<file path="src/rtl/instfetch_if.sv">
// rtl/instfetch_if.sv - fetch-stage bus bundle: ROM port, redirect, decode handshake and fault flag.
interface instfetch_if;
  logic [15:0] imem_addr;
  logic [15:0] imem_instr;
  logic        redirect_valid;
  logic [15:0] redirect_target;
  logic        out_valid;
  logic        out_ready;
  logic [15:0] out_instr;
  logic [15:0] out_pc;
  logic        fault;

  modport master (
    output imem_addr,
    input  imem_instr,
    input  redirect_valid,
    input  redirect_target,
    output out_valid,
    input  out_ready,
    output out_instr,
    output out_pc,
    output fault
  );

  modport slave (
    input  imem_addr,
    output imem_instr,
    output redirect_valid,
    output redirect_target,
    input  out_valid,
    output out_ready,
    input  out_instr,
    input  out_pc,
    input  fault
  );
endinterface

</file>
<file path="src/rtl/instfetch.sv">
// rtl/instfetch.sv - PC register, 2-entry {instr, pc} buffer and RUN/FAULT mode FSM.
// Bounds/alignment fault detection is enabled by defining INSTFETCH_BOUNDS_CHECK_EN.
module instfetch #(
  parameter logic [15:0] RESET_PC  = 16'h0000,
  parameter int unsigned IMEM_SIZE = 1024
) (
  input  logic        clk,
  input  logic        reset,
  instfetch_if.master bus
);

  typedef enum logic {
    RUN   = 1'b0,
    FAULT = 1'b1
  } mode_e;

`ifdef INSTFETCH_BOUNDS_CHECK_EN
  localparam bit FAULT_REPORT = 1'b1;
`else
  localparam bit FAULT_REPORT = 1'b0;
  localparam logic [15:0] ADDR_MASK = 16'(IMEM_SIZE - 1) & 16'hFFFC;
`endif

  // Without the checker every PC load folds into the ROM, so fetch wraps instead of faulting.
  function automatic logic [15:0] pc_load(input logic [15:0] v);
`ifdef INSTFETCH_BOUNDS_CHECK_EN
    pc_load = v;
`else
    pc_load = v & ADDR_MASK;
`endif
  endfunction

  mode_e       mode_q, mode_d;
  logic [15:0] pc_q, pc_d;
  logic [15:0] instr_q [2];
  logic [15:0] pcbuf_q [2];
  logic        head_q, head_d;
  logic        tail_q, tail_d;
  logic [1:0]  count_q, count_d;

  logic run;
  logic pop;
  logic room;
  logic flush;
  logic want_fetch;
  logic range_bad;
  logic push;
  logic fault_hit;

  assign pop        = (count_q != 2'd0) && bus.out_ready;
  assign room       = (count_q != 2'd2) || pop;
  assign flush      = run && bus.redirect_valid;
  assign want_fetch = run && !bus.redirect_valid && room;
  assign push       = want_fetch && !range_bad;
  assign fault_hit  = want_fetch && range_bad;

`ifdef INSTFETCH_BOUNDS_CHECK_EN
  assign range_bad = (pc_q[1:0] != 2'b00) || (({1'b0, pc_q} + 17'd3) >= 17'(IMEM_SIZE));
`else
  assign range_bad = 1'b0;
`endif

  always_ff @(posedge clk) begin
    if (reset) begin
      mode_q <= RUN;
    end else begin
      mode_q <= mode_d;
    end
  end

  always_comb begin
    mode_d = mode_q;
    case (mode_q)
      RUN:     if (fault_hit) mode_d = FAULT;
      FAULT:   mode_d = FAULT;
      default: mode_d = RUN;
    endcase
  end

  always_comb begin
    run       = 1'b0;
    bus.fault = 1'b0;
    case (mode_q)
      RUN:     run = 1'b1;
      FAULT:   bus.fault = FAULT_REPORT;
      default: run = 1'b1;
    endcase
  end

  // Redirect flushes everything; a same-cycle pop is absorbed because the head goes too.
  always_comb begin
    pc_d    = pc_q;
    head_d  = head_q;
    tail_d  = tail_q;
    count_d = count_q;
    if (flush) begin
      pc_d    = pc_load(bus.redirect_target);
      head_d  = tail_q;
      count_d = 2'd0;
    end else begin
      if (push) begin
        pc_d   = pc_load(pc_q + 16'd4);
        tail_d = ~tail_q;
      end
      if (pop) begin
        head_d = ~head_q;
      end
      count_d = count_q + {1'b0, push} - {1'b0, pop};
    end
  end

  always_ff @(posedge clk) begin
    if (reset) begin
      pc_q       <= pc_load(RESET_PC);
      head_q     <= 1'b0;
      tail_q     <= 1'b0;
      count_q    <= 2'd0;
      instr_q[0] <= 16'h0000;
      instr_q[1] <= 16'h0000;
      pcbuf_q[0] <= 16'h0000;
      pcbuf_q[1] <= 16'h0000;
    end else begin
      pc_q    <= pc_d;
      head_q  <= head_d;
      tail_q  <= tail_d;
      count_q <= count_d;
      if (push) begin
        instr_q[tail_q] <= bus.imem_instr;
        pcbuf_q[tail_q] <= pc_q;
      end
    end
  end

  assign bus.imem_addr = pc_q;
  assign bus.out_valid = (count_q != 2'd0);
  assign bus.out_instr = instr_q[head_q];
  assign bus.out_pc    = pcbuf_q[head_q];

endmodule

</file>
<file path="src/flat_wrapper.sv">
// flat-port wrapper written by rule: the top's interface ports become plain ports
module instfetch_flat 
#(
  parameter logic [15:0] RESET_PC  = 16'h0000,
  parameter int unsigned IMEM_SIZE = 1024
)
  (clk, reset, bus_imem_addr, bus_imem_instr, bus_redirect_valid, bus_redirect_target, bus_out_valid, bus_out_ready, bus_out_instr, bus_out_pc, bus_fault);
  instfetch_if bus_i ();
  input  logic clk;
  input  logic reset;
  output wire logic [$bits(bus_i.imem_addr)-1:0] bus_imem_addr;
  input wire logic [$bits(bus_i.imem_instr)-1:0] bus_imem_instr;
  input wire logic [$bits(bus_i.redirect_valid)-1:0] bus_redirect_valid;
  input wire logic [$bits(bus_i.redirect_target)-1:0] bus_redirect_target;
  output wire logic [$bits(bus_i.out_valid)-1:0] bus_out_valid;
  input wire logic [$bits(bus_i.out_ready)-1:0] bus_out_ready;
  output wire logic [$bits(bus_i.out_instr)-1:0] bus_out_instr;
  output wire logic [$bits(bus_i.out_pc)-1:0] bus_out_pc;
  output wire logic [$bits(bus_i.fault)-1:0] bus_fault;
  assign bus_imem_addr = bus_i.imem_addr;
  assign bus_i.imem_instr = bus_imem_instr;
  assign bus_i.redirect_valid = bus_redirect_valid;
  assign bus_i.redirect_target = bus_redirect_target;
  assign bus_out_valid = bus_i.out_valid;
  assign bus_i.out_ready = bus_out_ready;
  assign bus_out_instr = bus_i.out_instr;
  assign bus_out_pc = bus_i.out_pc;
  assign bus_fault = bus_i.fault;
  instfetch #(.RESET_PC(RESET_PC), .IMEM_SIZE(IMEM_SIZE)) u_core (.clk(clk), .reset(reset), .bus(bus_i));
endmodule
</file>
<file path="config.mk">
export PLATFORM = ihp-sg13g2
export DESIGN_NAME = instfetch_flat
export DESIGN_NICKNAME = d
export VERILOG_FILES = /design/src/rtl/instfetch_if.sv /design/src/rtl/instfetch.sv /design/src/flat_wrapper.sv
export SDC_FILE = /design/constraint.sdc
export NUM_CORES = 1
export LEC_CHECK = 0
export BUFFER_PORTS_ARGS = -buffer_cell sg13g2_buf_2
export CAP_MARGIN = 0
export CORE_MARGIN = 35
export CORE_UTILIZATION = 45
export DETAILED_ROUTE_END_ITERATION = 8
export PLACE_DENSITY_LB_ADDON = 0.12
export SYNTH_ARGS = -nofsm -noshare
export SYNTH_HDL_FRONTEND = slang
export SYNTH_SLANG_ARGS = --single-unit
</file>
<file path="constraint.sdc">
create_clock -name clk -period 2.4 [get_ports clk]
set_clock_uncertainty 0.2 [all_clocks]
set_input_delay 0.24 -clock clk [delete_from_list [all_inputs] [get_ports clk]]
set_output_delay 0.24 -clock clk [all_outputs]
set_load 0.01 [all_outputs]
</file>
==> summary.md, run 1 <==
| Metric | Value |
|---|---|
| Status | `finished, violations left` |
| Violated checks | `max-fanout violations` |
| Tap Count | `0` |
| Port Buffer Count | `60` |
| Antenna Cells | `0` |
| CP Depth | `5` |
| Synth warn | `1` |
| Most common flop cell mapped by yosys | `dfrbpq_1` |
| Clk network pwr share | `31.5%` |
| Switch share | `17.1%` |
| R2R cell count | `5` |
| Startpoint Class | `flip-flop` |
| Die H | `182 µm` |
| Comb power frac | `9.7%` |
| Max-slew violations | `0` |
| Final design utilization | `63.6%` |
| Post-synth cell types | `28` |
| RSZ-0062 raised after global routing | `false` |
| Worst hold-check path type | `reg -> reg` |
| Num ports | `86` |
| WHS Path Cells | `2` |
| WL Metal2 | `6400 µm` |
| Initial Utilization | `47.8%` |
| GRT overflow | `0` |
| Power per cell area | `333 nW/µm²` |
| CTS tree | `done` |
| Post-Synthesis Cells | `335` |
| Clk buf depth | `2` |
| Cts bufs inserted | `17` |
| Clock transition at the registers of the reported paths | `30 ps` |
| Via density | `4.96` |
| Routed wl Metal3 | `5480 µm` |
| Hold Fails Final Rpt | `0` |
| Chip width | `182 µm` |
| Worst-margin pin slew | `260 ps` |
| FMAX | `600 MHz` |
| Die area | `33100 µm²` |
| CTS sink cnt | `61` |
| Max FO, Critical Path | `8` |
| Int Pwr | `0.00207 W` |
| Slew HR | `89.7%` |
| Final Setup Violations | `0` |
| DRC violations left | `0` |
| # fillers | `622` |
| CP most frequent cell | `buf_1` |
| Pre-antenna DRT Iters | `5` |
| Peak supply drop | `3590 µV` |
| Worst-Skew Late Latency | `320 ps` |
| Nets | `543` |
| WL final | `12000 µm` |
| CP max stage delay | `270 ps` |
| Cell family with most CP delay | `buffers and inverters` |
| CP required | `1960 ps` |
| Critical path buffers and inverters | `3` |
| Final setup TNS | `0 ps` |
| Root Buffer | `buf_4` |
| Antenna violations before repair | `0` |
| Area of the multi-input gates | `2170 µm²` |
| CTS H-tree depth | `4` |
| Syn Area/Cell | `16.8 µm²` |
| Routed vias | `2518` |
| Switching power of the nets | `0.000427 W` |
| Number of global-route vias before repair | `2741` |
| Pleak | `310 nW` |
| Register area share after synthesis | `53.1%` |
| Core area | `11800 µm²` |
| Critical path's slowest cell | `dfrbpq_1` |
| Pins over their fanout limit | `1` |
| Clock period minus worst slack | `1670 ps` |
| Hpwl dp | `9270 µm` |
| CP cell instances | `buf_1 > buf_1 > nand2_1 > o21ai_1 > buf_2` |
| Global-route wire length before repair | `18200 µm` |
| DR WL/cell | `23.7 µm` |
| Area grow syn2layout | `33.3%` |
| Synthesized cell area | `5630 µm²` |
| Iteration-0 DRC Markers | `107` |
| Fin crit share | `69.4%` |
| Reg power frac | `58.9%` |
| GRT Overall Usage | `4.92%` |
| Row cnt | `28` |
| Routability cong. | `0.516` |
| Critical Path End Type | `primary output` |
| Share of cells above drive strength 1 | `15.7%` |
| Reg area | `2990 µm²` |
| WS Path Type | `reg -> out` |
| Largest net degree at the start of global routing | `17` |
| Final ANT Viol Nets | `0` |
| Flops & latches, synth | `61` |
| MaxCap Viol Count | `0` |
| Arrival time worst endpoint | `1230 ps` |
| Wire length on Metal4 | `145 µm` |
## cell usage in the layout, fill, tap and decap left out, drive strengths merged
cell type      n
tiehi         61
nand3          2
a221oi         1
nor2           4
or2            4
inv           34
nand4          1
nand3b        25
nand2         30
and2           1
dfrbpq        61
buf          102
nor3           3
xor2           2
dlygate4sd3   29
and4           2
nand2b         1
mux2          24
a21oi         14
xnor2          5
o21ai         58
tielo         17
a21o           1
nor2b         25
nor4           1
## registers in the layout, summed over array words and instances, names as in the netlist, named ones only
register and count:
u_core.tail_q 1, u_core.bus.imem_addr 8, u_core.pcbuf_q 16, u_core.count_q 2, u_core.head_q 1, u_core.instr_q 32
## layout make-up
| type | count | share of cell area [%] |
|---|---|---|
| clock buffer | 17 | 5.22 |
| clock inverter | 3 | 0.218 |
| timing repair buffer | 114 | 16.0 |
| inverter | 31 | 2.25 |
| multi-input combinational | 204 | 28.9 |
| sequential | 61 | 39.8 |
| tie | 78 | 7.55 |
## power groups by stage
stage,logic [W],clock network [W],registers (W)
global route,0.000269,0.000838,0.00147
floorplan,0.000140,0,0.00147
global placement,0.000208,0,0.00148
CTS,0.000241,0.000800,0.00147
detailed placement,0.000211,0,0.00148
finish,0.000241,0.000785,0.00147
## cell families (layout without fill, tap and decap cells)
family,Yosys count,after routing,synth area share (%)
multiplexers,24,24,7.74
buffers and inverters,68,165,8.12
XOR/XNOR,7,7,1.81
flip-flops,61,61,53.1
other,2,78,0.258
AND/OR/NAND/NOR,99,99,16.8
AO/OA/AOI/OAI,74,74,12.2
## metrics by stage
step                      power, W  setup WS, ps  area, µm²  instances  hold WS [ps]
after floorplan            0.00161          1110       6180        411          81.9
after global placement     0.00169           846       6620        459          92.9
after detailed placement   0.00169           828       6620        459          94.6
after CTS                  0.00251           712       7500        508           106
after global routing       0.00258           608       7500        508           116
final                      0.00250           734       7500        508           102
## metal layers
metal | vias to the layer above | global-route usage (%) | part of all wire, %
Metal5 | - | 0 | 0
Metal4 | 0 | 0.0392 | 1.2
Metal3 | 29 | 8.15 | 46
Metal2 | 1078 | 11.8 | 53
Metal1 | 1411 | - | -
## worst reg2reg max path: stages, from the launching register on
cell	delay [ps]
dfrbpq_1	220
nor2b_1	270
a21oi_2	160
nand2_2	100
buf_1	240
mux2_1	220
## what timing repair did
| action | CTS | global route |
|---|---|---|
| endpoints found under the hold margin | 44 | 0 |
| gates resized for setup | 0 | 0 |
| hold buffers | 29 | 0 |
| setup buffers | 0 | 0 |
## synthesized netlist by cell type, drive strengths merged, types with 2 or more instances
master  number  share of area (%)
inv         31                3.0
nor3         3               0.48
nand3b      25                5.6
and4         2               0.52
or2          4               0.64
nand3        2               0.32
o21ai       58                9.3
nand2       30                3.9
nor2b       25                4.0
a21oi       14                2.4
dfrbpq      61                 53
xnor2        5                1.3
buf         37                5.1
xor2         2               0.52
nor2         4               0.52
mux2        24                7.7
## path summary, 6_finish.rpt
kind                                           start                    to  slack [ps]
worst max-delay path                       flip-flop         bus_out_pc[8]         730
worst min-delay path            u_core.pcbuf_q[0][0]  u_core.pcbuf_q[0][0]         100
worst max register to register     u_core.count_q[1]  u_core.instr_q[1][9]         870
worst min register to register  u_core.pcbuf_q[0][0]  u_core.pcbuf_q[0][0]         100
Power figures use the tool's default switching activity.
==> run 2: changes to the inputs <==
Settings changed: ABC_AREA set to 1.
Clock period 2.4 ns to 1.51 ns, I/O delays scaled along.
==> summary.md, run 2 <==
| Metric | Value |
|---|---|
| Placed cells | `435` |
| Core area | `11500 µm²` |
| WHS Path Cells | `2` |
| Clock transition at the registers of the reported paths | `30 ps` |
| Worst reg-to-reg setup slack | `160 ps` |
| Synthesized cell area | `5340 µm²` |
| Root Buffer | `buf_4` |
| Fin crit share | `94.0%` |
| GRT Overall Usage | `4.93%` |
| Nets | `519` |
| Most common flop cell mapped by yosys | `dfrbpq_1` |
| WL final | `11300 µm` |
| Tap Count | `0` |
| CP required | `1160 ps` |
| Antenna violations before repair | `0` |
| GRT overflow | `0` |
| Most frequent cells in the layout | `65 x buf_2, 61 x dfrbpq_1, 61 x tiehi` |
| Arrival time worst endpoint | `1070 ps` |
| Post-placement cell area | `6300 µm²` |
| DRC violations left | `0` |
| Max-slew violations | `0` |
| Num ports | `86` |
| Area grow syn2layout | `34.6%` |
| Number of global-route vias before repair | `2554` |
| Xor/xnor share of the synthesized area | `0.816%` |
| Final ANT Viol Nets | `0` |
| Antenna Cells | `0` |
| Worst-margin pin slew | `262 ps` |
| Largest family of logic cells by synthesized area | `simple AND/OR/NAND/NOR gates` |
| Row cnt | `28` |
| Global-route wire length before repair | `17100 µm` |
| Post-synth cell types | `28` |
| Simple-gate share of the synthesized area | `14.0%` |
| MaxCap Viol Count | `0` |
| Routed vias | `2322` |
| Worst-Skew Late Latency | `330 ps` |
| Peak supply drop | `4400 µV` |
| RSZ-0062 raised after global routing | `false` |
| Hold endpoint | `u_core.pcbuf_q[1][5]` |
| R2R Path Start | `u_core.count_q[0]` |
| Final Setup Violations | `0` |
| Most common cell after layout, fill and taps aside | `buf_2` |
| Synth cell count leaders | `61 x dfrbpq_1, 51 x nand2_1, 50 x o21ai_1, 28 x inv_1, 24 x mux2_1` |
| Hpwl dp | `8790 µm` |
| Max FO, Critical Path | `7` |
| Post-synth top area cell | `dfrbpq_1` |
| Iteration-0 DRC Markers | `82` |
| CTS H-tree depth | `4` |
| WS Path Type | `reg -> out` |
| Fin cells | `484` |
| R2R cell count | `8` |
| Register area share after synthesis | `56.0%` |
| Pre-antenna DRT Iters | `4` |
| RR Endpoint | `u_core.instr_q[1][8]` |
| Syn Area/Cell | `17.3 µm²` |
| Die area | `32000 µm²` |
| Power per cell area | `546 nW/µm²` |
| Slew HR | `89.6%` |
| Violated checks | `max-fanout violations` |
| Cts bufs inserted | `17` |
| Post-Synthesis Cells | `309` |
| FMAX | `705 MHz` |
| Initial Utilization | `46.5%` |
| CTS sink cnt | `61` |
| Synth warn | `1` |
| Post-CTS Setup Bufs | `0` |
| Max FFs per register | `32` |
| Final setup TNS | `0 ps` |
| Routability cong. | `0.534` |
| Worst hold-check path type | `reg -> reg` |
| Die H | `179 µm` |
| Startpoint Class | `flip-flop` |
| Flops & latches, synth | `61` |
| Chip width | `179 µm` |
| Port Buffer Count | `60` |
| Cell area after layout | `7190 µm²` |
| Area share of the largest cell type after synthesis | `56.0%` |
| Via density | `4.80` |
| CTS tree | `done` |
| Compound-Gate Fraction of Synth Area | `11.6%` |
| Top cells by area, synth | `dfrbpq_1 56%, o21ai_1 8.5%, mux2_1 8.2%` |
| Pleak | `313 nW` |
| Critical Path End Type | `primary output` |
| Share of cells above drive strength 1 | `21.5%` |
| Most flop-heavy register | `u_core.instr_q` |
| HP Start | `u_core.pcbuf_q[1][5]` |
| Clock period minus worst slack | `1420 ps` |
| Hold Fails Final Rpt | `0` |
| Largest net degree at the start of global routing | `17` |
| Status | `finished, violations left` |
| Count leader, synth | `dfrbpq_1` |
| DR WL/cell | `23.3 µm` |
| Clk buf depth | `2` |
| Mux cell area share after synthesis | `8.16%` |
| Pins over their fanout limit | `1` |
==> run 2: metal layers <==
metal / wire (µm) / GRT usage (%)
Metal2: 6210 / 12.4
Metal3: 5030 / 7.83
Metal4: 43 / 0
Metal5: 0 / 0
==> run 2: through the flow <==
stage / utilization [%] / setup WS, ps / total power (W) / hold WS (ps)
6_report: 62.6 / 91.3 / 0.00392 / 88.3
5_1_grt: 62.6 / 11.5 / 0.00406 / 100
4_1_cts: 62.5 / 13.1 / 0.00394 / 91.3
3_5_place_dp: 54.8 / 164 / 0.00264 / 81.4
3_3_place_gp: 54.8 / 175 / 0.00263 / 76.3
2_1_floorplan: - / 338 / 0.00253 / 66.9
==> run 2: worst max path at each step <==
stage                              end  slack [ps]  cells past startpoint
6_report              bus_out_instr[5]          90                      3
5_1_grt               bus_out_instr[5]          10                      3
4_1_cts              bus_out_instr[12]          10                      3
3_5_place_dp      u_core.instr_q[1][6]         160                      9
3_3_place_gp      u_core.instr_q[1][5]         180                      9
2_1_floorplan  u_core.bus.imem_addr[9]         340                      7
==> run 2: where the power goes <==
part / internal, W / switching (W)
clock network: 0.000803 / 0.000454
logic: 0.000169 / 0.000176
registers: 0.00229 / 0.0000327
==> run 2: cell families (layout without fill, tap and decap cells) <==
family,after synthesis,in the layout
AOI/OAI and AO/OA,66,66
xor gates and xnor gates,3,3
buffers and inverters,63,162
DFF,61,61
muxes,24,24
other,2,78
and+or+nand+nor,90,90
==> run 2: layout make-up <==
type | instances | area [µm²]
sequential | 61 | 2990
timing repair buffer | 109 | 1180
tie | 78 | 566
multi-input combinational | 183 | 1850
inverter | 33 | 196
clock buffer | 17 | 392
fill | 602 | 4290
clock inverter | 3 | 16.3
==> run 2: timing repair <==
action / in CTS / in global routing
endpoints found under the setup margin: 7 / 7
pin swaps: 0 / 0
hold endpoints to repair: 51 / 0
resized for setup: 1 / 2
hold buffers: 29 / 0
==> run 2: critical path, cell delays in order (launching register included) <==
cell	delay, ps
dfrbpq_1	260
buf_2	190
mux2_1	190
buf_2	100
